### config.mk
export PLATFORM = ihp-sg13g2
export DESIGN_NAME = culsans_exit_monitor
export DESIGN_NICKNAME = d
export VERILOG_FILES = /design/src/rtl/culsans_pkg.sv /design/src/rtl/fifo_v3.sv /design/src/rtl/culsans_exit_monitor.sv
export SDC_FILE = /design/constraint.sdc
export NUM_CORES = 1
export LEC_CHECK = 0
export BUFFER_PORTS_ARGS = -buffer_cell sg13g2_buf_4
export CAP_MARGIN = 0
export CORE_MARGIN = 17
export CORE_UTILIZATION = 52
export CTS_CLUSTER_DIAMETER = 150
export DETAILED_ROUTE_END_ITERATION = 16
export PLACE_DENSITY = 0.92
export SYNTH_ARGS = -nofsm -noshare
export SYNTH_HDL_FRONTEND = slang
export SYNTH_SLANG_ARGS = --single-unit
### constraint.sdc
create_clock -name clk_i -period 2.3 [get_ports clk_i]
set_clock_uncertainty 0.1 [all_clocks]
set_input_delay 0.23 -clock clk_i [delete_from_list [all_inputs] [get_ports clk_i]]
set_output_delay 0.23 -clock clk_i [all_outputs]
set_load 0.1 [all_outputs]
### src/rtl/culsans_pkg.sv
// Shared types for the culsans SoC slice: slave-side AXI channel structs plus
// the exit-monitor entry, state enum and default depth.
package culsans_pkg;

    localparam int unsigned IdWidthSlave = 4;
    localparam logic [63:0] exitAddr     = 64'h0000_0000_8000_0000;
    localparam int unsigned ExitAwDepth  = 4;
    localparam logic [1:0]  RespOkay     = 2'b00;

    typedef logic [IdWidthSlave-1:0] id_slv_t;

    typedef struct packed {
        id_slv_t     id;
        logic [63:0] addr;
        logic [7:0]  len;
        logic [5:0]  atop;
    } aw_chan_slv_t;

    typedef struct packed {
        logic [63:0] data;
        logic [7:0]  strb;
        logic        last;
    } w_chan_t;

    typedef struct packed {
        id_slv_t    id;
        logic [1:0] resp;
    } b_chan_slv_t;

    typedef struct packed {
        aw_chan_slv_t aw;
        logic         aw_valid;
        w_chan_t      w;
        logic         w_valid;
        logic         b_ready;
    } req_slv_t;

    typedef struct packed {
        logic        aw_ready;
        logic        w_ready;
        b_chan_slv_t b;
        logic        b_valid;
    } resp_slv_t;

    typedef struct packed {
        id_slv_t id;
        logic    hit;
    } exit_aw_entry_t;

    typedef enum logic [1:0] {
        IDLE   = 2'd0,
        WAIT_B = 2'd1,
        DONE   = 2'd2
    } exit_state_e;

endpackage

### src/rtl/fifo_v3.sv
// Small synchronous FIFO. With FALL_THROUGH an entry pushed into an empty FIFO
// is visible on data_o in the same cycle and can be popped straight away.
module fifo_v3 #(
    parameter bit          FALL_THROUGH = 1'b0,
    parameter int unsigned DEPTH        = 8,
    parameter type         dtype        = logic
) (
    input  logic clk_i,
    input  logic rst_ni,
    input  logic flush_i,
    output logic full_o,
    output logic empty_o,
    input  dtype data_i,
    input  logic push_i,
    output dtype data_o,
    input  logic pop_i
);

    localparam int unsigned PtrW = (DEPTH > 1) ? $clog2(DEPTH) : 1;
    localparam int unsigned CntW = PtrW + 1;

    dtype            mem_q [DEPTH];
    logic [PtrW-1:0] rd_ptr_q, wr_ptr_q;
    logic [CntW-1:0] cnt_q;
    logic            stored_empty, bypass, do_pop, do_push;

    assign stored_empty = (cnt_q == '0);
    assign bypass       = FALL_THROUGH && stored_empty && push_i && pop_i;
    assign full_o       = (cnt_q == CntW'(DEPTH));
    assign empty_o      = stored_empty && !(FALL_THROUGH && push_i);
    assign data_o       = (FALL_THROUGH && stored_empty) ? data_i : mem_q[rd_ptr_q];
    assign do_pop       = pop_i && !stored_empty;
    // A pop frees the slot first, so push-while-full is accepted alongside it.
    assign do_push      = push_i && (!full_o || do_pop) && !bypass;

    always_ff @(posedge clk_i or negedge rst_ni) begin
        if (!rst_ni) begin
            rd_ptr_q <= '0;
            wr_ptr_q <= '0;
            cnt_q    <= '0;
        end else if (flush_i) begin
            rd_ptr_q <= '0;
            wr_ptr_q <= '0;
            cnt_q    <= '0;
        end else begin
            if (do_push) wr_ptr_q <= wr_ptr_q + PtrW'(1);
            if (do_pop)  rd_ptr_q <= rd_ptr_q + PtrW'(1);
            cnt_q <= cnt_q + CntW'(do_push) - CntW'(do_pop);
        end
    end

    always_ff @(posedge clk_i) begin
        if (do_push) mem_q[wr_ptr_q] <= data_i;
    end

endmodule

### src/rtl/culsans_exit_monitor.sv
// Passive write-channel monitor that detects the test-exit mailbox store and
// reports its code, ID and response status.
module culsans_exit_monitor
    import culsans_pkg::*;
#(
    parameter logic [63:0] ExitAddr = culsans_pkg::exitAddr,
    parameter int unsigned AwDepth  = culsans_pkg::ExitAwDepth,
    parameter type         req_t    = culsans_pkg::req_slv_t,
    parameter type         resp_t   = culsans_pkg::resp_slv_t
) (
    input  logic                    clk_i,
    input  logic                    rst_ni,
    input  req_t                    axi_req_i,
    input  resp_t                   axi_resp_i,
    output logic                    exit_valid_o,
    output logic [30:0]             exit_code_o,
    output logic [IdWidthSlave-1:0] exit_id_o,
    output logic                    exit_err_o,
    output logic                    overflow_o,
    output exit_state_e             state_o
);

    logic aw_hs, w_hs, w_last_hs, b_hs, aw_hit, w_ok_now;
    logic first_beat, cur_disc, new_unpaired, unpaired_now, wa_pair;
    logic push_req, pop, fifo_full, fifo_empty, match_fifo, match_wa;
    logic burst_ok;
    logic [30:0] burst_code;
    exit_aw_entry_t push_entry, fifo_out;

    logic [7:0]  beat_q, beat_d;
    logic [30:0] first_code_q, first_code_d;
    logic        first_ok_q, first_ok_d;
    logic        disc_q, disc_d;
    logic        wa_valid_q, wa_valid_d;
    logic        wa_done_q, wa_done_d;
    logic        ovf_q, ovf_d;

    exit_state_e             state_q, state_d;
    logic [30:0]             code_q, code_d;
    logic [IdWidthSlave-1:0] id_q, id_d;
    logic                    err_q, err_d;

    logic unused_bits;
    assign unused_bits = ^{axi_req_i.aw.len, axi_req_i.aw.addr[2:0],
                           axi_req_i.w.data[63:32], axi_req_i.w.strb[7:4]};

    assign aw_hs     = axi_req_i.aw_valid && axi_resp_i.aw_ready;
    assign w_hs      = axi_req_i.w_valid && axi_resp_i.w_ready;
    assign w_last_hs = w_hs && axi_req_i.w.last;
    assign b_hs      = axi_resp_i.b_valid && axi_req_i.b_ready;

    assign aw_hit   = (axi_req_i.aw.addr[63:3] == ExitAddr[63:3]) && (axi_req_i.aw.atop == '0);
    assign w_ok_now = (axi_req_i.w.strb[3:0] == 4'hF) && axi_req_i.w.data[0];

    assign push_entry.id  = axi_req_i.aw.id;
    assign push_entry.hit = aw_hit;

    assign first_beat = w_hs && (beat_q == 8'd0);
    assign cur_disc   = first_beat ? wa_valid_q : disc_q;
    assign wa_pair    = wa_valid_q && aw_hs;
    // A finished W-ahead burst is matched against its AW directly, never queued.
    assign push_req   = aw_hs && !(wa_pair && wa_done_q);

    assign new_unpaired = first_beat && !wa_valid_q && fifo_empty && !aw_hs;
    assign unpaired_now = new_unpaired ||
                          (wa_valid_q && !wa_done_q && !first_beat && !aw_hs);
    assign pop          = w_last_hs && !cur_disc && !unpaired_now;

    assign burst_code = first_beat ? axi_req_i.w.data[31:1] : first_code_q;
    assign burst_ok   = first_beat ? w_ok_now : first_ok_q;
    assign match_fifo = pop && !fifo_empty && fifo_out.hit && burst_ok;
    assign match_wa   = wa_pair && wa_done_q && aw_hit && first_ok_q;

    fifo_v3 #(
        .FALL_THROUGH (1'b1),
        .DEPTH        (AwDepth),
        .dtype        (exit_aw_entry_t)
    ) i_aw_fifo (
        .clk_i   (clk_i),
        .rst_ni  (rst_ni),
        .flush_i (1'b0),
        .full_o  (fifo_full),
        .empty_o (fifo_empty),
        .data_i  (push_entry),
        .push_i  (push_req),
        .data_o  (fifo_out),
        .pop_i   (pop)
    );

    always_comb begin
        beat_d       = beat_q;
        first_code_d = first_code_q;
        first_ok_d   = first_ok_q;
        disc_d       = disc_q;
        wa_valid_d   = wa_valid_q;
        wa_done_d    = wa_done_q;
        ovf_d        = ovf_q;
        if (w_hs) beat_d = axi_req_i.w.last ? 8'd0 : beat_q + 8'd1;
        if (first_beat && !cur_disc) begin
            first_code_d = axi_req_i.w.data[31:1];
            first_ok_d   = w_ok_now;
        end
        if (first_beat && wa_valid_q && !axi_req_i.w.last) disc_d = 1'b1;
        else if (w_last_hs)                                 disc_d = 1'b0;
        if (wa_pair) begin
            wa_valid_d = 1'b0;
            wa_done_d  = 1'b0;
        end else begin
            if (new_unpaired)              wa_valid_d = 1'b1;
            if (w_last_hs && unpaired_now) wa_done_d  = 1'b1;
        end
        if (state_q != DONE) begin
            if ((push_req && fifo_full && !pop) || (first_beat && wa_valid_q)) ovf_d = 1'b1;
        end
    end

    always_comb begin
        state_d = state_q;
        code_d  = code_q;
        id_d    = id_q;
        err_d   = err_q;
        unique case (state_q)
            IDLE: begin
                if (match_fifo) begin
                    state_d = WAIT_B;
                    code_d  = burst_code;
                    id_d    = fifo_out.id;
                end else if (match_wa) begin
                    state_d = WAIT_B;
                    code_d  = first_code_q;
                    id_d    = axi_req_i.aw.id;
                end
            end
            WAIT_B: begin
                if (b_hs && (axi_resp_i.b.id == id_q)) begin
                    if (axi_resp_i.b.resp == RespOkay) begin
                        state_d = DONE;
                    end else begin
                        state_d = IDLE;
                        err_d   = 1'b1;
                    end
                end
            end
            DONE:    state_d = DONE;
            default: state_d = IDLE;
        endcase
    end

    always_ff @(posedge clk_i or negedge rst_ni) begin
        if (!rst_ni) begin
            beat_q       <= '0;
            first_code_q <= '0;
            first_ok_q   <= 1'b0;
            disc_q       <= 1'b0;
            wa_valid_q   <= 1'b0;
            wa_done_q    <= 1'b0;
            ovf_q        <= 1'b0;
            state_q      <= IDLE;
            code_q       <= '0;
            id_q         <= '0;
            err_q        <= 1'b0;
        end else begin
            beat_q       <= beat_d;
            first_code_q <= first_code_d;
            first_ok_q   <= first_ok_d;
            disc_q       <= disc_d;
            wa_valid_q   <= wa_valid_d;
            wa_done_q    <= wa_done_d;
            ovf_q        <= ovf_d;
            state_q      <= state_d;
            code_q       <= code_d;
            id_q         <= id_d;
            err_q        <= err_d;
        end
    end

    assign exit_valid_o = (state_q == DONE);
    assign exit_code_o  = exit_valid_o ? code_q : '0;
    assign exit_id_o    = exit_valid_o ? id_q : '0;
    assign exit_err_o   = err_q;
    assign overflow_o   = ovf_q;
    assign state_o      = state_q;

endmodule

### ihp-sg13g2_excerpts/config.mk
# Excerpt of ihp-sg13g2/config.mk
# A value set with ?= is a default, which the design's own settings replace.
export DONT_USE_CELLS += \
sg13g2_lgcp_1 \
sg13g2_sighold \
sg13g2_slgcp_1 \
sg13g2_dfrbp_2
export IO_PLACER_V ?= Metal2
export IO_PLACER_H ?= Metal3
export CORE_MARGIN ?= 17.5
export PLACE_DENSITY ?= 0.65
export MIN_ROUTING_LAYER    ?= Metal2
export MAX_ROUTING_LAYER    ?= Metal5
### ihp-sg13g2_excerpts/tech.lef
# Excerpt of ihp-sg13g2/lef/sg13g2_tech.lef
LAYER Metal2
  TYPE ROUTING ;
  DIRECTION VERTICAL ;
  PITCH 0.48 ;
  WIDTH 0.20 ;
END Metal2
LAYER Metal3
  TYPE ROUTING ;
  DIRECTION HORIZONTAL ;
  PITCH 0.42 ;
  WIDTH 0.20 ;
END Metal3
LAYER Metal4
  TYPE ROUTING ;
  DIRECTION VERTICAL ;
  PITCH 0.48 ;
  WIDTH 0.20 ;
END Metal4
LAYER Metal5
  TYPE ROUTING ;
  DIRECTION HORIZONTAL ;
  PITCH 0.42 ;
  WIDTH 0.20 ;
END Metal5
# Excerpt of ihp-sg13g2/lef/sg13g2_stdcell.lef
SITE CoreSite
  CLASS CORE ;
  SIZE 0.48 BY 3.78 ;
END CoreSite
### ihp-sg13g2_excerpts/setRC.tcl
# Excerpt of ihp-sg13g2/setRC.tcl
# kohm/um and pF/um, for estimates until the routed wires are extracted.
set_layer_rc -layer Metal2 -resistance 2.53519E-03 -capacitance 1.69121E-04
set_layer_rc -layer Metal3 -resistance 1.54329E-03 -capacitance 1.82832E-04
set_layer_rc -layer Metal4 -resistance 6.31424E-04 -capacitance 1.66454E-04
set_layer_rc -layer Metal5 -resistance 6.84051E-04 -capacitance 8.57431E-05
set_wire_rc -signal -resistance 2.07259E-03 -capacitance 1.73072E-04
set_wire_rc -clock -resistance 2.48603E-03 -capacitance 1.44812E-04
### ihp-sg13g2_excerpts/cells.lib
/* An excerpt, not the whole library; the values are those that the flow read. It holds, for a
   selection of cell families, the type with the most total area after synthesis of run 1. Some
   cells of the worst setup path after synthesis of run 1 are included. Some of that path's arcs
   have their delay table, with only the index points near the path's slews and loads. The other
   tables are samples, cut to their first index points. Everything else is left out. */
/* ihp-sg13g2/lib/sg13g2_stdcell_typ_1p20V_25C.lib */
library (sg13g2_stdcell_typ_1p20V_25C) {
  delay_model : table_lookup;
  capacitive_load_unit (1,pf);
  leakage_power_unit : "1pW";
  time_unit : "1ns";
  voltage_unit : "1V";
  nom_temperature : 25;
  nom_voltage : 1.2;
  operating_conditions (sg13g2_stdcell_typ_1p20V_25C) {
    process : 1;
    temperature : 25;
    voltage : 1.2;
  }
  power_lut_template (POWER_7x7ds1) {
    variable_1 : input_transition_time;
    variable_2 : total_output_net_capacitance;
  }
  lu_table_template (TIMING_DELAY_7x7ds1) {
    variable_1 : input_net_transition;
    variable_2 : total_output_net_capacitance;
  }
  power_lut_template (passive_POWER_7x1ds1) {
    variable_1 : input_transition_time;
  }
  cell (sg13g2_and2_1) {
    area : 9.072;
    cell_leakage_power : 137.61;
    pin (X) {
      direction : "output";
      function : "(A*B)";
      timing () {
        related_pin : "B";
        timing_sense : positive_unate;
        timing_type : combinational;
        cell_rise (TIMING_DELAY_7x7ds1) {
          index_1 ("0.3294, 0.6408");
          index_2 ("0.039, 0.0648, 0.108");
          values ( \
            "0.270243, 0.341977, 0.461873", \
            "0.319144, 0.390797, 0.510158" \
          );
        }
      }
    }
    pin (A) {
      direction : "input";
      capacitance : 0.00254256;
    }
    pin (B) {
      direction : "input";
      capacitance : 0.00253612;
    }
  }
  cell (sg13g2_buf_1) {
    area : 7.2576;
    pin (X) {
      direction : "output";
      function : "A";
      timing () {
        related_pin : "A";
        timing_sense : positive_unate;
        timing_type : combinational;
        cell_rise (TIMING_DELAY_7x7ds1) {
          index_1 ("0.0966, 0.174, 0.3294");
          index_2 ("0.108, 0.18");
          values ( \
            "0.385024, 0.585176", \
            "0.406452, 0.606907", \
            "0.437829, 0.63809" \
          );
        }
      }
    }
    pin (A) {
      direction : "input";
      capacitance : 0.00226339;
    }
  }
  cell (sg13g2_dfrbpq_1) {
    area : 48.9888;
    cell_leakage_power : 510.516;
    pin (Q) {
      direction : "output";
      function : "IQ";
      timing () {
        related_pin : "CLK";
        timing_sense : non_unate;
        timing_type : rising_edge;
        cell_rise (TIMING_DELAY_7x7ds1) {
          index_1 ("0.0186, 0.0966");
          index_2 ("0.108, 0.18, 0.3");
          values ( \
            "0.456284, 0.655461, 0.98727", \
            "0.494267, 0.693571, 1.02603" \
          );
        }
      }
    }
    pin (CLK) {
      direction : "input";
      capacitance : 0.00276968;
      internal_power () {
        rise_power (passive_POWER_7x1ds1) {
          index_1 ("0.0186, 0.0966");
          values ( \
            "0.0110468, 0.0106605" \
          );
        }
      }
    }
    pin (D) {
      direction : "input";
      capacitance : 0.00141962;
    }
    pin (RESET_B) {
      direction : "input";
      capacitance : 0.00508666;
    }
    ff (IQ,IQN) {
      clear : "RESET_B'";
      clocked_on : "CLK";
      next_state : "D";
    }
  }
  cell (sg13g2_mux2_1) {
    area : 18.144;
    cell_leakage_power : 246.339;
    pin (X) {
      direction : "output";
      function : "(!S*A0)+(S*A1)";
      internal_power () {
        related_pin : "S";
        rise_power (POWER_7x7ds1) {
          index_1 ("0.0186, 0.0966, 0.174");
          index_2 ("0.001, 0.0234");
          values ( \
            "0.00907677, 0.00945737", \
            "0.00898543, 0.00934673", \
            "0.00895423, 0.00924473" \
          );
        }
      }
    }
    pin (A0) {
      direction : "input";
      capacitance : 0.00278055;
    }
    pin (A1) {
      direction : "input";
      capacitance : 0.00288461;
    }
    pin (S) {
      direction : "input";
      capacitance : 0.00505031;
    }
  }
  cell (sg13g2_nor2b_1) {
    area : 9.072;
    pin (Y) {
      direction : "output";
      function : "!(A+!B_N)";
      timing () {
        related_pin : "B_N";
        timing_sense : positive_unate;
        timing_type : combinational;
        cell_rise (TIMING_DELAY_7x7ds1) {
          index_1 ("0.174, 0.3294, 0.6408, 1.263");
          index_2 ("0.001, 0.0234");
          values ( \
            "0.126989, 0.258726", \
            "0.15766, 0.290193", \
            "0.199678, 0.335331", \
            "0.257633, 0.399417" \
          );
        }
      }
    }
    pin (A) {
      direction : "input";
      capacitance : 0.00292348;
    }
    pin (B_N) {
      direction : "input";
      capacitance : 0.00226593;
    }
  }
}
# --- After elaboration in Yosys (flattened, before gate mapping) ---
# Memories as Yosys holds them, arrays and structs flattened.
# Index checks and enable logic that the tools add are counted.
word_totals:
  register_bits: 89
  mem_bits_rw: 20
  inputBits: 169
  out_inout_bits: 40
  n_memories: 1
op_classes:
  n_addsub: 5
  eq_ne: 9
  muxes: 24
  bitwise: 1
  reduce_logical: 66
mem_list:
  columns: ["memory", "words", "word_bits", "read_ports", "rd_ports_with_merged_regs", "write_ports", "line_no", "rtl"]
  rows:
  - ["i_aw_fifo.mem_q", 4, 5, 1, 0, 1, "fifo_v3.sv:22", "dtype mem_q [DEPTH];"]
ops:
  columns: ["operator", "count"]
  rows:
  - ["2-to-1 mux 31 bit", 4]
  - ["== test 61 x 29 -> 1 bit, second input constant", 1]
  - ["logical AND 1 bit", 36]
  - ["logical NOT 1 bit", 14]
  - ["2-to-1 mux 4 bit", 3]
  - ["2-to-1 mux 1 bit", 10]
  - ["adder 8 x 1 -> 8 bit, second input constant", 1]
  - ["logical NOT 8 bit", 1]
  - ["2-to-1 mux 2 bit", 4]
  - ["2-to-1 mux 8 bit", 1]
  - ["nonzero test 2 bit", 4]
  - ["logical NOT 6 bit", 1]
  - ["one-hot mux 2 bit (3 select lines)", 1]
  - ["AND reduction 2 bit", 3]
  - ["2-to-1 mux 5 bit", 1]
  - ["adder 2 x 1 -> 2 bit, second input constant", 2]
  - ["== test 4 bit", 1]
  - ["== test 4 bit, second input constant", 1]
  - ["logical NOT 2 bit", 2]
  - ["!= test 2 bit, second input constant", 2]
  - ["adder 3 x 1 -> 3 bit", 1]
  - ["== test 3 bit, second input constant", 1]
  - ["logical NOT 3 bit", 1]
  - ["logical OR 1 bit", 3]
  - ["other kinds (6)", 6]

# --- Longest topological paths before layout ---
# Gate-level depths: netlist of run 1.
logic_depth:
  depth_word: 18
  ltp_mapped: 12
  mapped_depth_nobuf: 7

# --- Modules after synthesis ---
# A second synthesis of run 1 with hierarchy kept.
hier_totals:
  hier_cells: 493
  area_unflattened_um2: 10367.3
modules_own_cells:
  columns: ["mod", "instances", "cells_per_inst", "area_per_inst_um2", "seq_area_each_um2"]
  rows:
  - ["culsans_exit_monitor", 1, 382, 7830.8, 4017.1]
  - ["fifo_v3", 1, 111, 2536.5, 1322.7]

# --- Worst setup path before layout of run 1 ---
# Ideal clock, no wire load.
synth_path:
  path_kind: "register to output"
  startpoint: "register state_q[1], in the netlist state_o[1]"
  endpoint: "output port exit_code_o[10]"
  arrival_ps: 1540
  t_required_ps: 1970
  slack_ps: 430
  stages_incl_launch_ff: 4
  n_path_buf: 1
  path_cell_list: "dfrbpq_1 > nor2b_1 > buf_1 > and2_1"
synth_via:
  elab_chain_cells: 2
synth_lines:
  columns: ["item", "line_no", "rtl"]
  rows:
  - ["from (decl)", "culsans_exit_monitor.sv:38", "exit_state_e state_q, state_d;"]
  - ["from (signal assigned)", "culsans_exit_monitor.sv:170", "state_q <= state_d;"]
  - ["== test 2 bit", "culsans_exit_monitor.sv:177", "assign exit_valid_o = (state_q == DONE);"]
  - ["named net exit_valid_o", "culsans_exit_monitor.sv:15", "output logic exit_valid_o,"]
  - ["2-to-1 mux 31 bit", "culsans_exit_monitor.sv:178", "assign exit_code_o = exit_valid_o ? code_q : '0;"]
  - ["to (decl)", "culsans_exit_monitor.sv:16", "output logic [30:0] exit_code_o,"]
# The timed path passes the listed nets, and every way through them passes these cells.

# --- Final worst setup path of run 1 ---
layout_path:
  startpoint: "register beat_q[0]"
  endpoint: "register code_q[19]"
layout_via:
  elab_chain_cells: 13
  word_cells_on_any_way: 22
layout_lines:
  columns: ["item", "line_no", "rtl"]
  rows:
  - ["from (decl)", "culsans_exit_monitor.sv:30", "logic [7:0] beat_q, beat_d;"]
  - ["from (signal assigned)", "culsans_exit_monitor.sv:163", "beat_q <= beat_d;"]
  - ["logical NOT 8 bit (*)", "culsans_exit_monitor.sv:58", "assign first_beat = w_hs && (beat_q == 8'd0);"]
  - ["logical AND 1 bit (*)", "culsans_exit_monitor.sv:58", null]
  - ["logical AND 1 bit or logical NOT 1 bit (tied branches)", "culsans_exit_monitor.sv:64, culsans_exit_monitor.sv:66", null]
  - ["logical AND 1 bit, on equally long branches (2 in series)", "culsans_exit_monitor.sv:64, culsans_exit_monitor.sv:66", null]
  - ["logical OR 1 bit", "culsans_exit_monitor.sv:65", "assign unpaired_now = new_unpaired ||"]
  - ["logical NOT 1 bit", "culsans_exit_monitor.sv:67", "assign pop = w_last_hs && !cur_disc && !unpaired_now;"]
  - ["logical AND 1 bit", "culsans_exit_monitor.sv:67", null]
  - ["logical AND 1 bit (3 in series)", "culsans_exit_monitor.sv:71", "assign match_fifo = pop && !fifo_empty && fifo_out.hit && burst_ok;"]
  - ["nonzero test 2 bit (no source line)", null, null]
  - ["AND reduction 2 bit (no source line)", null, null]
  - ["to (signal assigned)", "culsans_exit_monitor.sv:171", "code_q <= code_d;"]
  - ["to (decl)", "culsans_exit_monitor.sv:39", "logic [30:0] code_q, code_d;"]
# Every way passes the cells marked *; elsewhere a longest branch is shown, timed or not.
# A chain may end at the register's enable or synchronous reset.

# --- Cells and area after synthesis of run 1, for the excerpt's cell types ---
synth_cells_by_type:
  columns: ["cell_type", "count", "total_area_um2"]
  rows:
  - ["dfrbpq_1", 109, 5339.8]
  - ["mux2_1", 126, 2286.1]
  - ["and2_1", 40, 362.9]
  - ["buf_1", 17, 123.4]
  - ["nor2b_1", 4, 36.3]
  - ["other types (28)", 161, 1828.8]
  - ["total", 457, 9977.3]

# --- Cell delays on the worst setup path before layout of run 1 ---
# Ideal clock, no wire load.
synth_path_start:
  path_kind: "register to output"
  launch_clk_at_ns: 0.0000
synth_path_arcs:
  columns: ["cell_type", "arc", "edges", "input_slew_ns", "load_pF", "arc_delay_ns", "out_arrival_ns"]
  rows:
  - ["dfrbpq_1", "CLK -> Q", "rise -> rise", 0.0000, 0.1083, 0.4481, 0.4481]
  - ["nor2b_1", "B_N -> Y", "rise -> rise", 0.4435, 0.0046, 0.1944, 0.6425]
  - ["buf_1", "A -> X", "rise -> rise", 0.1054, 0.1233, 0.4300, 1.0725]
  - ["and2_1", "B -> X", "rise -> rise", 0.5070, 0.1000, 0.4673, 1.5398]
synth_capture:
  arrival_ns: 1.5398
  t_required_ns: 1.9700
  slack_ns: 0.4302

==> reports/metrics.cfg, run 1 <==
[outcome]
status = finished, violations left
violations = fanout limit

[routing]
routed_wl_mm = 21.8
metal2Wirelength_mm = 11.6
wl_metal4_microns = 628
ant_nets = 0
drt_iter0_drc = 279
drt_first_pass_iters = 4
wl_metal3_mm = 9.56
top_layer_used = Metal4
dr_total_vias = 4320
avgRoutedWirePerCell_microns = 30.4
drc = 0
via_per_inst = 6.04

[worst_setup_path]
rrSetupSlack_ns = 0.18
crit_type = reg -> reg
reg2reg_depth = 8
cp-end-kind = flop
cp_max_fo = 8
crit_arrival_ns = 2.24
r2r_start = beat_q[0]
cp-start-kind = flop
worstPathRequired_ns = 2.42
r2r-end = code_q[19]

[synth]
yosysWarnings = 1
avgSynthCellArea_sq_um = 21.8
synth-seq-cells = 109
synth_cell_type_count = 33
syn_inst = 457
synth_top_area_share = 0.535
synthesis.area_sq_um = 9980
synth_ff_type = dfrbpq_1
synth_area_leader_cell = dfrbpq_1
synth.area.top_cells = dfrbpq_1 54%, mux2_1 23%, and2_1 3.6%, mux4_1 1.9%, nor4_1 1.6%
ys_seq_area_frac = 0.535

[cts]
clock_path_buffers = 2
tritoncts = built
cts_buffers = 17
htree_levels = 4
path_clk_slew_ns = 0.04
post_cts_resized = 0
worstSkewPairLatency_ns = 0.35
cts.sinks = 109
cts_root_buffer = buf_4

[final_layout]
final_common_cell = buf_4
seq_area_sq_um = 5340
diodes = 0
nets = 883
areaGrowthSynthToFinish_pct = 36.1
n_fill_cell = 726
fin_util = 0.722
fin_area_sq_um = 13600
drive_above_1_share = 0.274
final_cell_mix = 166 x buf_4, 126 x mux2_1, 109 x dfrbpq_1, 40 x and2_1, 38 x dlygate4sd3_1
multi_input_area_sq_um = 4320

[sta]
rsz0062_at_grt = false
setup_viol = 0
fin_setup_tns_ns = 0
fin_crit_sh = 0.922
worst_pin_slew_ns = 0.375
hold_viol_final = 0
fin_crit_ns = 2.12
drv_fanout = 1
slew_viol_final = 0
clock.fmax_mhz = 471
setup_ws_ns = 0.179
max-slew-margin-rel = 0.851

[floorplanning]
initial_core_util = 0.530
die_area_sq_um = 29800
fp.dieH_microns = 173
rows = 36
die_w_microns = 173
core-area_sq_um = 18800
io_pins = 209
tap_cells = 0

[global_routing]
grt_overflow = 0
grt_usage = 0.0994
grt_pass1_vias = 4701
antenna_found_initial = 0
grt_pass1_wl_mm = 32.9
grt_start_max_net_pins = 17

[placed_design]
port-buffer-count = 161
gp_congestion = 0.635
place_ws_ns = 0.171
placed_area_sq_um = 12600
hpwl_mm = 16.5

[worst_hold_path]
hold_class = in -> reg
min_delay_worst_endpoint = wa_valid_q
min_from = axi_req_i[75]
hold_depth = 3

[pwr]
ir_drop_uv = 7970
power_leakage_nw = 460
powerDensity_nw_per_um2 = 394

[run]
cap_violations = 0

power by group:
| part | switching [mW] | internal, mW |
|---|---|---|
| clock network | 0.435 | 0.530 |
| registers | 0.204 | 3.22 |
| logic | 0.325 | 0.634 |
| total | 0.964 | 4.38 |
timing repair:
item                      4_1_cts  5_1_grt
setup buffers                   0        0
hold buffers                   36        2
hold endpoints to repair       50        2
state kept, by name, summed over array words and instances (netlist names), 2 cells and up:
| register | flops |
|---|---|
| beat_q | 8 |
| code_q | 31 |
| first_code_q | 31 |
| i_aw_fifo.cnt_q | 3 |
| i_aw_fifo.mem_q | 20 |
| i_aw_fifo.rd_ptr_q | 2 |
| i_aw_fifo.wr_ptr_q | 2 |
| id_q | 4 |
| state_o | 2 |
Yosys cell counts, drive strengths merged (3+ instances only):
library cell / count
a21o: 6
a21oi: 11
and2: 40
buf: 24
dfrbpq: 109
inv: 8
mux2: 126
mux4: 5
nand2: 20
nand2b: 3
nand3: 8
nand4: 9
nor2: 15
nor2b: 4
nor3: 10
nor4: 19
o21ai: 15
or2: 5
xor2: 7
routing by layer:
metal,up-vias,global-route usage
Metal3,113,0.151
Metal4,0,0.00169
Metal2,1983,0.258
Metal5,-,0
Metal1,2224,-
cell type report:
type | count | area share
clock buffers | 17 | 0.0289
clock inverters | 3 | 0.00120
inverters | 8 | 0.00321
multi-input cells | 315 | 0.318
flip-flops and latches | 109 | 0.393
tie cells | 20 | 0.0107
repair buffers | 243 | 0.245
per-stage QoR:
| stage | cells | power (mW) | hold WS, ns |
|---|---|---|---|
| finish | 715 | 5.35 | 0.0615 |
| global route | 715 | 5.54 | 0.0451 |
| CTS | 713 | 5.36 | 0.000327 |
| detailed placement | 657 | 4.36 | 0.196 |
| global placement | 657 | 4.29 | 0.184 |
| floorplan | 476 | 4.05 | 0.171 |
how the worst max path moves through the flow:
| stage | slack [ns] | from | endpoint | cells past startpoint |
|---|---|---|---|---|
| 2_1_floorplan | 0.43 | state_o[1] | exit_code_o[10] | 3 |
| 3_3_place_gp | 0.28 | axi_req_i[1] | code_q[11] | 9 |
| 3_5_place_dp | 0.17 | axi_req_i[1] | code_q[11] | 9 |
| 4_1_cts | 0.17 | beat_q[0] | code_q[19] | 8 |
| 5_1_grt | 0.04 | beat_q[0] | code_q[19] | 8 |
| 6_report | 0.18 | beat_q[0] | code_q[19] | 8 |
kinds of logic (layout without fill, tap and decap cells):
family,count (synthesis),after routing,synth area share
and+or+nand+nor,141,141,0.137
muxes,131,131,0.248
DFF,109,109,0.535
AOI/OAI and AO/OA,34,34,0.0345
buffers and inverters,32,271,0.0315
xor gates and xnor gates,9,9,0.0131
other,1,20,0.000727
worst max-delay path, cell delays in order (launching register included):
cell      delay, ns
dfrbpq_1       0.24
or4_1          0.28
nor4_2         0.29
a22oi_1        0.18
nand2b_1       0.14
nand2_1        0.05
and4_1         0.30
buf_2          0.21
mux2_1         0.20
No activity file was read; power rests on OpenSTA's default activity.
==> run 2, diff against run 1 <==
--- a/config.mk
+++ b/config.mk
@@ -13,2 +13,3 @@
 export DETAILED_ROUTE_END_ITERATION = 16
+export GPL_ROUTABILITY_DRIVEN = 0
 export PLACE_DENSITY = 0.92
==> constraint.sdc (replaced) <==
create_clock -name clk_i -period 2.3 [get_ports clk_i]
set_clock_uncertainty 0.1 [all_clocks]
set_input_delay 0.115 -clock clk_i [delete_from_list [all_inputs] [get_ports clk_i]]
set_output_delay 0.115 -clock clk_i [all_outputs]
set_load 0.05 [all_outputs]
==> reports/metrics.cfg, run 2 (synthesis results as in run 1) <==
[cts]
tritoncts = built
path_clk_slew_ns = 0.04
post_cts_resized = 0
worstSkewPairLatency_ns = 0.34
post-cts-setup-buffers = 0
clock_path_buffers = 2
cts_buffers = 17
cts.sinks = 109
htree_levels = 4
cts_root_buffer = buf_4

[final_layout]
diodes = 0
drive_above_1_share = 0.270
fin_util = 0.731
n_fill_cell = 729
final_common_cell = buf_4
areaGrowthSynthToFinish_pct = 37.9
fin_area_sq_um = 13800
reg_top3 = code_q x31, first_code_q x31, i_aw_fifo.mem_q x20
final_cell_mix = 165 x buf_4, 126 x mux2_1, 109 x dfrbpq_1, 51 x dlygate4sd3_1, 40 x and2_1
nets = 894

[placed_design]
placed_area_sq_um = 12500
port-buffer-count = 161
hpwl_mm = 16.3

[global_routing]
grt_pass1_vias = 4652
antenna_found_initial = 0
grt_overflow = 0
grt_pass1_wl_mm = 32.8
grt_usage = 0.0975
grt_start_max_net_pins = 17

[sta]
hold_viol_final = 0
rsz0062_at_grt = false
fin_crit_ns = 2.14
fin_setup_tns_ns = 0
slew_viol_final = 0
max-slew-margin-rel = 0.844
setup_viol = 0
drv_fanout = 1
fin_crit_sh = 0.930
worst_pin_slew_ns = 0.391
clock.fmax_mhz = 468

[worst_setup_path]
cp-end-kind = flop
cp_top_family = simple AND/OR/NAND/NOR gates
worstPathRequired_ns = 2.42
critPathBufInv = 2
path_cells = or4_1 > nor4_2 > a22oi_1 > nand2b_1 > nand2_1 > and4_1 > buf_2 > buf_1 > mux2_1
crit_arrival_ns = 2.26
crit_type = reg -> reg
slowest_stage = or4_1
cp_max_fo = 8
cpPeakStageDelay_ns = 0.28
cp-start-kind = flop

[worst_hold_path]
hold_class = in -> reg

[outcome]
violations = fanout limit
status = finished, violations left

[pwr]
powerDensity_nw_per_um2 = 388
ir_drop_uv = 2830
power_leakage_nw = 450

[floorplanning]
initial_core_util = 0.530
rows = 36
tap_cells = 0
core-area_sq_um = 18800
fp.dieH_microns = 173
die_w_microns = 173
die_area_sq_um = 29800
io_pins = 209

[routing]
avgRoutedWirePerCell_microns = 29.6
drt_iter0_drc = 290
drc = 0
drt_first_pass_iters = 4
dr_total_vias = 4277
ant_nets = 0
via_per_inst = 5.89
routed_wl_mm = 21.5

[run]
cap_violations = 0

-- run 2: changes by cell type in the layout (fill, tap and decap cells not counted), sizes merged --
cell         change
buf              -2
dlygate4sd3     +13
-- run 2: timing repair --
item / 4_1_cts / 5_1_grt
hold buffers: 51 / 0
setup endpoints to repair: 0 / 8
hold endpoints to repair: 94 / 0
-- run 2: worst paths after layout --
check	endpoint	from	cells past startpoint	slack (ns)
max	code_q[1]	beat_q[0]	9	0.16
max reg2reg	code_q[1]	beat_q[0]	9	0.16
max in group asynchronous	id_q[0]	rst_ni	5	1.15
min in group asynchronous	code_q[12]	rst_ni	2	0.25
min	beat_q[3]	axi_req_i[2]	3	0.02
min reg2reg	disc_q	disc_q	2	0.21
-- run 2: power breakdown --
part	switching [mW]	internal (mW)	total [mW]
combinational	0.292	0.638	0.929
clock	0.429	0.529	0.958
sequential	0.225	3.22	3.45
total	0.945	4.39	5.33
-- run 2: final cells by class --
cell class              instances  area, sq um  share of cell area
clock inverters                 3         16.3             0.00119
multi-input cells             315         4320               0.314
repair buffers                254         3510               0.255
flip-flops and latches        109         5340               0.388
inverters                       8         43.5             0.00316
clock buffers                  17          392              0.0285
tie cells                      20          145              0.0105
-- run 2: per-layer routing --
layer	up-vias	global-route usage	wire length, microns
Metal2	1918	0.250	11400
Metal4	0	0.00153	622
Metal1	2248	-	-
Metal3	111	0.150	9430
Metal5	-	0	0
-- run 2: metrics by stage --
step	hold WS (ns)	cells	setup slack [ns]	total power, mW
2_1_floorplan	0.112	476	0.508	4.04
3_5_place_dp	0.192	655	0.141	4.34
4_1_cts	0.00764	726	0.124	5.35
6_report	0.0223	726	0.161	5.33
5_1_grt	0.00697	726	0.0109	5.54
3_3_place_gp	0.186	655	0.217	4.27
-- run 2: worst min-delay path, stage by stage --
cell	delay [ns]
buf_4	0.07
buf_1	0.15
o21ai_1	0.09
